`config.mk`:
```
export PLATFORM = asap7
export DESIGN_NAME = step_pause_ctrl
export DESIGN_NICKNAME = d
export VERILOG_FILES = /design/src/rtl/step_pause_ctrl.sv
export SDC_FILE = /design/constraint.sdc
export NUM_CORES = 1
export LEC_CHECK = 0
export BUFFER_PORTS_ARGS = -buffer_cell BUFx4_ASAP7_75t_R
export CORE_ASPECT_RATIO = 1.1
export CORE_MARGIN = 2.5
export CORE_UTILIZATION = 38
export CORNER = BC
export DETAILED_ROUTE_END_ITERATION = 10
export GPL_ROUTABILITY_DRIVEN = 0
export GPL_TIMING_DRIVEN = 0
export PLACE_DENSITY_LB_ADDON = 0.3
export RECOVER_POWER = 25
export SLEW_MARGIN = 10
export SYNTH_ARGS = -nofsm -noshare
export SYNTH_HDL_FRONTEND = slang
export SYNTH_SLANG_ARGS = --single-unit
```
`constraint.sdc`:
```
# times in ps, capacitances in fF
create_clock -name multi_clk -period 195 [get_ports multi_clk]
set_clock_uncertainty 10 [all_clocks]
set_input_delay 0 -clock multi_clk [delete_from_list [all_inputs] [get_ports multi_clk]]
set_output_delay 0 -clock multi_clk [all_outputs]
set_load 2 [all_outputs]
```
`src/rtl/step_pause_ctrl.sv`:
```
// -----------------------------------------------------------------------------
// step_pause_ctrl
//
// Produces the pause input of the multi-cycle CPU state register. It supports
// free-run and single-step execution. A single step is either one state or
// one instruction per debounced button press. It also inserts a fixed number
// of wait cycles on every memory-access state.
//
// Parameters
//   DEBOUNCE_CYCLES : consecutive stable samples needed to accept a button
//                     level change (>= 2)
//   WAIT_STATES     : pause cycles inserted per memory-access state (0 = none)
//   FETCH_STATE     : state code that marks an instruction boundary
//
// Ports
//   multi_clk     in   CPU state clock (only clock)
//   rst           in   synchronous active-high reset
//   run_mode      in   async switch: 1 = free-run, 0 = single-step
//   step_instr    in   async switch: 0 = one state per press, 1 = one instruction
//   step_btn      in   raw async push-button, active-high
//   mem_req       in   current state accesses memory
//   current_state in   output of the CPU state register
//   pause         out  hold the state register when high
//   step_busy     out  a step is in progress
//   mem_wait      out  pause is currently caused by a memory wait
// -----------------------------------------------------------------------------
module step_pause_ctrl #(
    parameter int         DEBOUNCE_CYCLES = 16,
    parameter int         WAIT_STATES     = 2,
    parameter logic [3:0] FETCH_STATE     = 4'd0
) (
    input  logic       multi_clk,
    input  logic       rst,
    input  logic       run_mode,
    input  logic       step_instr,
    input  logic       step_btn,
    input  logic       mem_req,
    input  logic [3:0] current_state,
    output logic       pause,
    output logic       step_busy,
    output logic       mem_wait
);

    localparam int             DBW      = $clog2(DEBOUNCE_CYCLES);
    localparam logic [DBW-1:0] DB_LAST  = DBW'(DEBOUNCE_CYCLES - 1);
    localparam int             WW       = (WAIT_STATES > 0) ? $clog2(WAIT_STATES + 1) : 1;
    localparam logic [WW-1:0]  WAIT_LIM = WW'(WAIT_STATES);

    typedef enum logic [1:0] {
        S_HOLD  = 2'd0,
        S_GO    = 2'd1,
        S_INSTR = 2'd2
    } state_t;

    // -------------------------------------------------------------------------
    // Two-flop synchronizers: bit 0 run_mode, bit 1 step_instr, bit 2 step_btn
    // -------------------------------------------------------------------------
    logic [2:0] async_in;
    logic [2:0] sync_vec;

    assign async_in = {step_btn, step_instr, run_mode};

    genvar gi;
    generate
        for (gi = 0; gi < 3; gi++) begin : g_sync
            logic s1_reg;
            logic s2_reg;

            always_ff @(posedge multi_clk) begin
                if (rst) begin
                    s1_reg <= 1'b0;
                    s2_reg <= 1'b0;
                end else begin
                    s1_reg <= async_in[gi];
                    s2_reg <= s1_reg;
                end
            end

            assign sync_vec[gi] = s2_reg;
        end
    endgenerate

    logic run_s;
    logic instr_s;
    logic btn_s;

    assign run_s   = sync_vec[0];
    assign instr_s = sync_vec[1];
    assign btn_s   = sync_vec[2];

    // -------------------------------------------------------------------------
    // Debounce: the counter only runs while the synchronized button disagrees
    // with the accepted level; any agreeing sample restarts the count.
    // -------------------------------------------------------------------------
    logic [DBW-1:0] db_cnt_reg;
    logic           db_reg;
    logic           db_q_reg;
    logic           step_pulse;

    always_ff @(posedge multi_clk) begin
        if (rst) begin
            db_cnt_reg <= '0;
            db_reg     <= 1'b0;
            db_q_reg   <= 1'b0;
        end else begin
            db_q_reg <= db_reg;
            if (btn_s == db_reg) begin
                db_cnt_reg <= '0;
            end else if (db_cnt_reg == DB_LAST) begin
                db_reg     <= btn_s;
                db_cnt_reg <= '0;
            end else begin
                db_cnt_reg <= db_cnt_reg + 1'b1;
            end
        end
    end

    assign step_pulse = db_reg & ~db_q_reg;

    // -------------------------------------------------------------------------
    // Memory wait. The counter keeps running during a step hold, so a memory
    // state reached by a step has usually used up its wait before the next
    // press. Clearing on every advance gives back-to-back memory states
    // their own wait.
    // -------------------------------------------------------------------------
    logic [WW-1:0] wcnt_reg;

    assign mem_wait = mem_req && (wcnt_reg < WAIT_LIM);

    always_ff @(posedge multi_clk) begin
        if (rst) begin
            wcnt_reg <= '0;
        end else if (!pause) begin
            wcnt_reg <= '0;
        end else if (mem_wait) begin
            wcnt_reg <= wcnt_reg + 1'b1;
        end
    end

    // -------------------------------------------------------------------------
    // Step FSM. left_reg records that the instruction has moved off its
    // starting state, so the fetch state it started from does not end it.
    // -------------------------------------------------------------------------
    state_t state_reg;
    logic   left_reg;
    logic   busy_reg;
    logic   step_hold;

    always_comb begin
        step_hold = 1'b1;
        case (state_reg)
            S_HOLD:  step_hold = ~run_s;
            S_GO:    step_hold = 1'b0;
            S_INSTR: step_hold = left_reg && (current_state == FETCH_STATE);
            default: step_hold = 1'b1;
        endcase
    end

    assign pause     = step_hold | mem_wait;
    assign step_busy = busy_reg;

    always_ff @(posedge multi_clk) begin
        if (rst) begin
            state_reg <= S_HOLD;
            left_reg  <= 1'b0;
            busy_reg  <= 1'b0;
        end else if (run_s) begin
            // Free-run overrides any step in progress.
            state_reg <= S_HOLD;
            left_reg  <= 1'b0;
            busy_reg  <= 1'b0;
        end else begin
            case (state_reg)
                S_HOLD: begin
                    if (step_pulse) begin
                        busy_reg <= 1'b1;
                        if (!instr_s) begin
                            state_reg <= S_GO;
                        end else begin
                            state_reg <= S_INSTR;
                            left_reg  <= 1'b0;
                        end
                    end
                end
                S_GO: begin
                    // Stays here through any memory wait until one advance.
                    if (!pause) begin
                        state_reg <= S_HOLD;
                        busy_reg  <= 1'b0;
                    end
                end
                S_INSTR: begin
                    if (!pause) begin
                        left_reg <= 1'b1;
                    end
                    if (step_hold) begin
                        state_reg <= S_HOLD;
                        busy_reg  <= 1'b0;
                    end
                end
                default: begin
                    state_reg <= S_HOLD;
                    left_reg  <= 1'b0;
                    busy_reg  <= 1'b0;
                end
            endcase
        end
    end

endmodule
```
==> qor.csv, run 1 <==
stage,metric,value,unit
route,DRC viols,0,
logic_synthesis,Ys Warns,1,
hold_path,hold path depth,5,
setup_path,Slowest Stage Delay on Critical Path,41,ps
timing,final slew viol count,0,
clock_network,Clock transition at path regs,22,ps
setup_path,R2R cell count,4,
logic_synthesis,Yosys reg bits,18,
power,cell area power density,16900,mW/mm^2
logic_synthesis,Gate Count Post-Synth,77,
route,Final ANT Viol Nets,0,
logic_synthesis,Netlist cell types,27,
logic_synthesis,Mean Syn Cell Area,0.144,sq um
floorplan,die height,10.7,um
route,WL M2,74,um
logic_synthesis,"Seq/Total Area, Yosys",0.473,
floorplan,Initial Utilization,0.405,
logic_synthesis,post-synthesis simple-gate area fraction,0.313,
clock_network,Clock Tree Root,BUFx2,
clock_network,Sink Count,18,
clock_network,CTS max path bufs,2,
grt,pin count of the biggest net entering global routing,11,
timing,Final Hold Vio Count,0,
route,DR WL/cell,1.22,um
clock_network,CTS tree,built,
setup_path,Crit. End Element,output pin,
setup_path,CP Class,flop to output pin,
setup_path,CP cell instances,"BUFx6f, OR3x1, NOR2x1, OR4x2, BUFx4",
power,Static Leak,9.58,nW
route,DR WL M3,81,um
floorplan,Die ar.,108,sq um
logic_synthesis,Synth async-reset ratio,0,
layout,Post-Layout Cell Count,150,
route,DR iter-0 viols,13,
logic_synthesis,xor/xnor cell area share of the yosys netlist,0.0434,
route,vias,743,
floorplan,Ports,13,
route,vias per cell,4.95,
logic_synthesis,"top cells by area, synth","DFFHQNx1, AND3x1, AND2x2",
setup_path,worst path arrival time,170,ps
grt,GRT Total Usage,0.0227,
timing,Worst-Margin Slew,46.6,ps
placed_design,dpl hpwl,138,um
floorplan,Core Area,27.4,sq um
job,Max Cap Viol,0,
timing,crit share post-route,0.926,
layout,"most common cell after layout, fill and taps aside",BUFx2,
status,status,"finished, final reports clean",
setup_path,Worst EP required,185,ps
logic_synthesis,Compound-Gate Fraction of Synth Area,0.117,
setup_path,"Slowest-stage cell, CP",DFFHQNx1,
logic_synthesis,synthesized cell area,11.1,sq um
route,M4 wire len,17,um
logic_synthesis,main combinational cell family by area after synthesis,simple AND/OR/NAND/NOR gates,
timing,# setup viols final,0,
placed_design,Port Buffers,12,
layout,fraction of layout cells with a size suffix above 1,0.500,
logic_synthesis,Yosys top cell area share,0.473,
timing,setup TNS,0,ps
route,Post-Route WL,183,um
layout,max reg flops,4,
route,DRT Pass-1 Iters,4,
logic_synthesis,syn_nets,87,
clock_network,Setup Buffers After CTS,0,
setup_path,CP Max Fanout,10,
grt,total gr overflow,0,
logic_synthesis,commonest register cell after synthesis,DFFHQNx1,
logic_synthesis,Yosys top cell by area,DFFHQNx1,
logic_synthesis,Adder-Cell Fraction of Synth Area,0,
power,VDD IR max,0.00640,V
grt,first-pass GRT wire length,313,um
clock_network,number of buffers created by CTS,3,
layout,post-layout util,0.548,
timing,max_slew headroom,0.854,
layout,n_diodes,0,
timing,Peak Freq,5540,MHz
hold_path,min-delay worst type,input pin to flop,
floorplan,Cell Rows,20,
layout,highest-count cells in the layout ignoring fill and taps,"BUFx2, DFFHQNx1, BUFx4",
power,Tot Pwr,0.000254,W
clock_network,H-tree depth reported by CTS,1,
layout,Post-Layout Inst Area,15.0,sq um
placed_design,Placed Cells incl. Taps,129,
setup_path,Setup crit start kind,flop,
clock_network,latest clock arrival within the worst-skew pair,33,ps
grt,vias in the first global route,758,
floorplan,DIE WIDTH,10.2,um
timing,RSZ-0062 raised after global routing,false,
placed_design,Placed Area,13.5,sq um
layout,"Net count, final",121,
layout,Area growth syn-to-layout,35.5,%
timing,post-layout min period,180,ps
synthesized netlist by cell type (2+ instances only):
master and number:
AOI211x1 2, DFFHQNx1 18, OAI21x1 2, INVx1 7, AND4x1 2, AND2x2 6, OA21x2 2, XOR2x2 2
NOR2x1 6, NAND2x1 2, AND3x2 2, OR3x1 3, AND3x1 8, AO21x1 2
layout make-up:
class / instances / area, sq um
fillers: 150 / 12.4
flip-flops and latches: 18 / 5.25
plain buffers: 2 / 0.219
inverters: 8 / 0.350
clock buffers: 4 / 0.335
repair buffers: 29 / 2.46
well taps: 40 / 1.17
multi-input cells: 49 / 5.25
report_power, final:
group	switching, W	internal (W)
sequential	0.00000295	0.000142
combinational	0.0000105	0.0000210
clock	0.0000436	0.0000332
total	0.0000571	0.000197
logic make-up (layout without fill, tap and decap cells):
logic type / after synthesis / count (layout)
compound gates: 10 / 10
simple gates: 36 / 36
xor+xnor: 3 / 3
buf+inv: 10 / 43
flops: 18 / 18
path summary, 6_finish.rpt:
kind | start | end | slack [ps]
worst max-delay path | state_reg[1] | pause | 15
worst min-delay path | rst | db_q_reg | 4
worst max register to register | db_reg | step_busy | 41
worst min register to register | g_sync[0].s1_reg | g_sync[0].s2_reg | 22
routing by layer:
metal  share of wire  vias to the layer above  track usage
M6                 0                        0            0
M7                 0                        -            0
M1                 -                      326            -
M2              0.40                      384       0.0438
M3              0.44                       24       0.0419
M5             0.055                        0       0.0110
M4             0.093                        9       0.0156
timing repair:
action	in CTS	in global routing
endpoints found under the hold margin	16	0
hold buffers	17	0
resized for setup	0	0
per-stage QoR:
step	hold WS [ps]	setup slack (ps)
global placement	6.40	39.8
global route	3.91	8.57
finish	4.14	14.5
detailed placement	6.54	39.1
CTS	4.36	13.3
floorplan	-14.8	44.0
worst max-delay path: cells and delay by family, from the launching register on:
family	cells	cell delay, ps
buffers and inverters	2	38
flip-flops	1	41
AND/OR/NAND/NOR	3	56
Power figures use the tool's default switching activity.
==> run 2: changes to the inputs <==
Settings changed: BUFFER_PORTS_ARGS -buffer_cell BUFx4_ASAP7_75t_R to -buffer_cell BUFx3_ASAP7_75t_R.
==> run 2 against run 1 <==
Against the previous run: the run now ends with hold timing unresolved; first-iteration DRC count grew 62%; sequential share of layout area up 0.068 points; via count is 0.40% lower; final cell count increased by 1.3%; worst setup slack improved by 4.7 ps; flip-flop and latch count stayed put.
==> qor.csv, run 2 (synthesis results as in run 1) <==
stage,metric,value,unit,change
clock_network,Setup Buffers After CTS,0,,unchanged
route,Final ANT Viol Nets,0,,unchanged
setup_path,Slowest Stage Delay on Critical Path,41,ps,about the same
timing,Final Hold Vio Count,3,,+3
clock_network,Post-CTS Hold Fix Bufs,19,,+2
floorplan,Initial Utilization,0.405,,unchanged
layout,n_diodes,0,,unchanged
grt,vias in the first global route,746,,-1.6%
route,DRT Pass-1 Iters,3,,-1
power,VDD IR max,0.00648,V,+1.2%
clock_network,CTS max path bufs,2,,unchanged
layout,highest-count cells in the layout ignoring fill and taps,"BUFx2, DFFHQNx1, BUFx3",,
layout,"Net count, final",123,,+1.7%
route,WL M2,72,um,-2.7%
status,status,"finished, violations left",,
layout,fraction of layout cells with a size suffix above 1,0.509,,+0.00893
timing,RSZ-0062 raised after global routing,false,,
route,M4 wire len,19,um,+12%
route,DR WL/cell,1.20,um,-1.9%
clock_network,Sink Count,18,,unchanged
floorplan,Core Area,27.4,sq um,unchanged
layout,Post-Layout Inst Area,15.0,sq um,-0.19%
setup_path,CP Class,flop to output pin,,
route,vias,740,,-0.40%
timing,setup TNS,0,ps,unchanged
timing,post-layout min period,176,ps,-4.65 ps
layout,post-layout util,0.547,,-0.00106
clock_network,CTS tree,built,,
route,DR WL M3,83,um,+2.5%
setup_path,"Slowest-stage cell, CP",DFFHQNx1,,
placed_design,Port Buffers,12,,unchanged
grt,pin count of the biggest net entering global routing,11,,unchanged
layout,"most common cell after layout, fill and taps aside",BUFx2,,
route,vias per cell,4.87,,-1.7%
placed_design,dpl hpwl,136,um,-1.6%
floorplan,DIE WIDTH,10.2,um,unchanged
setup_path,CP cell instances,"BUFx6f, OR3x1, NOR2x1, OR4x2, BUFx3",,
route,Post-Route WL,182,um,-0.55%
setup_path,CP Max Fanout,10,,unchanged
clock_network,Clock Tree Root,BUFx2,,
grt,total gr overflow,0,,unchanged
timing,Peak Freq,5690,MHz,+2.6%
power,Static Leak,9.54,nW,-0.34%
timing,# setup viols final,0,,unchanged
floorplan,Cell Rows,20,,unchanged
timing,Worst-Margin Slew,48.0,ps,+1.43 ps
clock_network,latest clock arrival within the worst-skew pair,32,ps,about the same
power,cell area power density,16800,mW/mm^2,-0.35%
layout,max reg flops,4,,unchanged
hold_path,min-delay worst type,input pin to flop,,
setup_path,worst path arrival time,166,ps,-5 ps
status,violated checks,hold timing,,
clock_network,number of buffers created by CTS,3,,unchanged
timing,crit share post-route,0.902,,-0.0239
grt,GRT Total Usage,0.0218,,-0.000976
clock_network,Clock transition at path regs,23,ps,about the same
floorplan,die height,10.7,um,unchanged
route,DR iter-0 viols,21,,+8
clock_network,H-tree depth reported by CTS,1,,unchanged
floorplan,Ports,13,,unchanged
grt,first-pass GRT wire length,312,um,-0.32%
route,DRC viols,0,,unchanged
layout,filler instances,151,,+0.67%
setup_path,Worst EP required,185,ps,about the same
timing,final slew viol count,0,,unchanged
job,Max Cap Viol,0,,unchanged
setup_path,Setup crit start kind,flop,,
clock_network,"Gates resized, CTS repair",0,,unchanged
timing,final hold slack,-0.208,ps,-4.35 ps
placed_design,Placed Area,13.3,sq um,-1.3%
floorplan,Die ar.,108,sq um,unchanged
setup_path,Crit. End Element,output pin,,
timing,max_slew headroom,0.850,,-0.00446
layout,Area growth syn-to-layout,35.2,%,
[run 2: cell types whose count changed in the layout (fill, tap and decap cells not counted), sizes merged]
cell  change
BUF       +2
[run 2: path summary, 6_finish.rpt]
path	start	depth (start not counted)	end	slack, ps
worst min register to register	g_sync[0].s1_reg	1	g_sync[0].s2_reg	24
worst max-delay path	state_reg[1]	5	pause	19
worst max register to register	db_reg	5	state_reg[1]	34
worst min-delay path	rst	5	btn_s	-0.2
[run 2: cell type report]
cell class              instances  area, sq um  share of cell area
well taps                      40         1.17              0.0777
repair buffers                 31         2.43               0.162
inverters                       8        0.350              0.0233
plain buffers                   2        0.219              0.0146
clock buffers                   4        0.335              0.0224
multi-input cells              49         5.25               0.350
flip-flops and latches         18         5.25               0.350
[run 2: metrics by stage]
stage / setup WS [ps] / power (W) / hold WS [ps] / instances
floorplan: 44.0 / 0.000165 / -14.8 / 77
global placement: 39.7 / 0.000175 / 1.93 / 129
detailed placement: 39.0 / 0.000175 / 2.14 / 129
CTS: 18.0 / 0.000255 / 0.274 / 152
global route: 11.9 / 0.000261 / -0.447 / 152
finish: 19.2 / 0.000252 / -0.208 / 152
[run 2: routing by layer]
layer | GRT usage | share of wire | up-vias
M6 | 0 | 0 | 0
M4 | 0.0156 | 0.10 | 8
M3 | 0.0407 | 0.46 | 27
M5 | 0.00683 | 0.038 | 0
M2 | 0.0438 | 0.40 | 375
M1 | - | - | 330
M7 | 0 | 0 | -
[run 2: critical path, delay by kind of cell (launching register included)]
family | cells | cell delay [ps]
buffers and inverters | 2 | 33
flip-flops | 1 | 41
AND/OR/NAND/NOR | 3 | 57
[run 2: where the power goes]
part           internal [W]  total (W)  switching, W
Sequential         0.000142   0.000145    0.00000293
Combinational     0.0000201  0.0000309     0.0000108
Clock             0.0000332  0.0000761     0.0000429
==> run 3: changes to the inputs <==
Settings changed: CORE_ASPECT_RATIO 1.1 to 1.4.
==> run 3 against run 2 <==
Against the previous run: the flow still finishes with violations (hold timing); worst hold slack got worse by 1.0 ps; maximum frequency down 0.55%; non-clock buffer count is the same; global-route usage is 0.065 points higher; critical path depth did not move; sequential power about the same.
==> qor.csv, run 3 (synthesis results as in run 1) <==
stage,metric,value,unit,change
floorplan,Initial Utilization,0.417,,+0.0120
setup_path,Setup crit start kind,flop,,
clock_network,H-tree depth reported by CTS,1,,unchanged
grt,vias in the first global route,771,,+3.4%
placed_design,DP Worst Slack,38.3,ps,-0.653 ps
status,status,"finished, violations left",,
clock_network,Clock transition at path regs,23,ps,about the same
setup_path,CP cell instances,"BUFx6f, OR3x1, NOR2x1, OR4x2, BUFx3",,
timing,final slew viol count,0,,unchanged
timing,post-layout min period,177,ps,+0.975 ps
route,DR WL/cell,1.22,um,+2.3%
timing,Final Hold Vio Count,3,,unchanged
grt,GRT Total Usage,0.0224,,+0.000652
timing,crit share post-route,0.907,,+0.00500
route,DRC viols,0,,unchanged
setup_path,Worst EP required,185,ps,about the same
power,cell area power density,16700,mW/mm^2,-0.61%
clock_network,Setup Buffers After CTS,0,,unchanged
power,Static Leak,9.54,nW,unchanged
clock_network,CTS max path bufs,2,,unchanged
hold_path,min-delay worst type,input pin to flop,,
timing,Worst-Margin Slew,46.0,ps,-2.03 ps
layout,max reg flops,4,,unchanged
timing,# setup viols final,0,,unchanged
layout,"most common cell after layout, fill and taps aside",BUFx2,,
status,violated checks,hold timing,,
layout,filler instances,154,,+2.0%
job,Max Cap Viol,0,,unchanged
floorplan,Ports,13,,unchanged
placed_design,dpl hpwl,139,um,+2.6%
setup_path,worst path arrival time,167,ps,about the same
power,VDD IR max,0.00776,V,+20%
layout,Area growth syn-to-layout,36.3,%,
placed_design,Port Buffers,12,,unchanged
timing,RSZ-0062 raised after global routing,false,,
floorplan,Die ar.,109,sq um,+0.63%
clock_network,CTS tree,built,,
clock_network,Sink Count,18,,unchanged
setup_path,Slowest Stage Delay on Critical Path,42,ps,about the same
layout,highest-count cells in the layout ignoring fill and taps,"BUFx2, DFFHQNx1, BUFx3",,
setup_path,CP Max Fanout,10,,unchanged
timing,Peak Freq,5660,MHz,-0.55%
grt,first-pass GRT wire length,315,um,+0.96%
floorplan,die height,11.4,um,+6.8%
layout,n_diodes,0,,unchanged
route,Post-Route WL,191,um,+4.9%
grt,total gr overflow,0,,unchanged
timing,max_slew headroom,0.856,,+0.00635
layout,"Net count, final",123,,unchanged
route,DR iter-0 viols,1,,-95%
clock_network,number of buffers created by CTS,3,,unchanged
floorplan,Core Area,26.6,sq um,-2.9%
timing,final hold slack,-1.22,ps,-1.02 ps
floorplan,Cell Rows,22,,+10%
grt,pin count of the biggest net entering global routing,11,,unchanged
floorplan,DIE WIDTH,9.57,um,-5.8%
route,vias,736,,-0.54%
route,DRT Pass-1 Iters,2,,-1
setup_path,"Slowest-stage cell, CP",DFFHQNx1,,
route,vias per cell,4.72,,-3.1%
layout,fraction of layout cells with a size suffix above 1,0.509,,unchanged
clock_network,latest clock arrival within the worst-skew pair,33,ps,about the same
route,Final ANT Viol Nets,0,,unchanged
power,Tot Pwr,0.000253,W,+0.16%
clock_network,Clock Tree Root,BUFx2,,
timing,setup TNS,0,ps,unchanged
setup_path,CP Class,flop to output pin,,
timing,final setup margin,18.2,ps,-0.975 ps
setup_path,Crit. End Element,output pin,,
[run 3: cell counts in the layout (fill, tap and decap cells not counted)]
Identical to the previous run, type by type.
[run 3: critical path, delay by kind of cell (launching register included)]
| family | cells | cell delay (ps) |
|---|---|---|
| and+or+nand+nor | 3 | 57 |
| DFF | 1 | 42 |
| buffers and inverters | 2 | 33 |
[run 3: timing repair]
item,4_1_cts,5_1_grt
endpoints found under the hold margin,18,0
hold buffers,19,0
resized for setup,0,0
[run 3: per-stage QoR]
| stage | cells | area [sq um] | util |
|---|---|---|---|
| floorplan | 77 | 11.1 | - |
| global placement | 133 | 13.4 | 0.504 |
| detailed placement | 133 | 13.4 | 0.504 |
| CTS | 156 | 15.1 | 0.569 |
| global route | 156 | 15.1 | 0.568 |
| finish | 156 | 15.1 | 0.568 |
[run 3: path summary, 6_finish.rpt]
path | start | endpoint | slack [ps] | depth (start not counted)
setup / recovery | state_reg[1] | pause | 18 | 5
setup reg to reg | db_reg | state_reg[1] | 38 | 5
hold / removal | rst | db_q_reg | -1 | 5
hold reg to reg | g_sync[0].s1_reg | g_sync[0].s2_reg | 24 | 1
[run 3: layer usage]
layer,wire (um),track usage
M6,0,0
M7,0,0
M3,92,0.0459
M5,1,0.00575
M4,18,0.0156
M2,78,0.0414
[run 3: power by group]
part | switching [W] | internal, W
registers | 0.00000298 | 0.000142
logic | 0.0000109 | 0.0000201
clock network | 0.0000431 | 0.0000332
[run 3: area by class of cell]
| cell class | count | area [sq um] | share of cell area |
|---|---|---|---|
| timing repair buffer | 31 | 2.43 | 0.161 |
| buffer | 2 | 0.219 | 0.0145 |
| inverter | 8 | 0.350 | 0.0231 |
| tap | 44 | 1.28 | 0.0849 |
| clock buffer | 4 | 0.335 | 0.0222 |
| multi-input combinational | 49 | 5.25 | 0.347 |
| sequential | 18 | 5.25 | 0.347 |
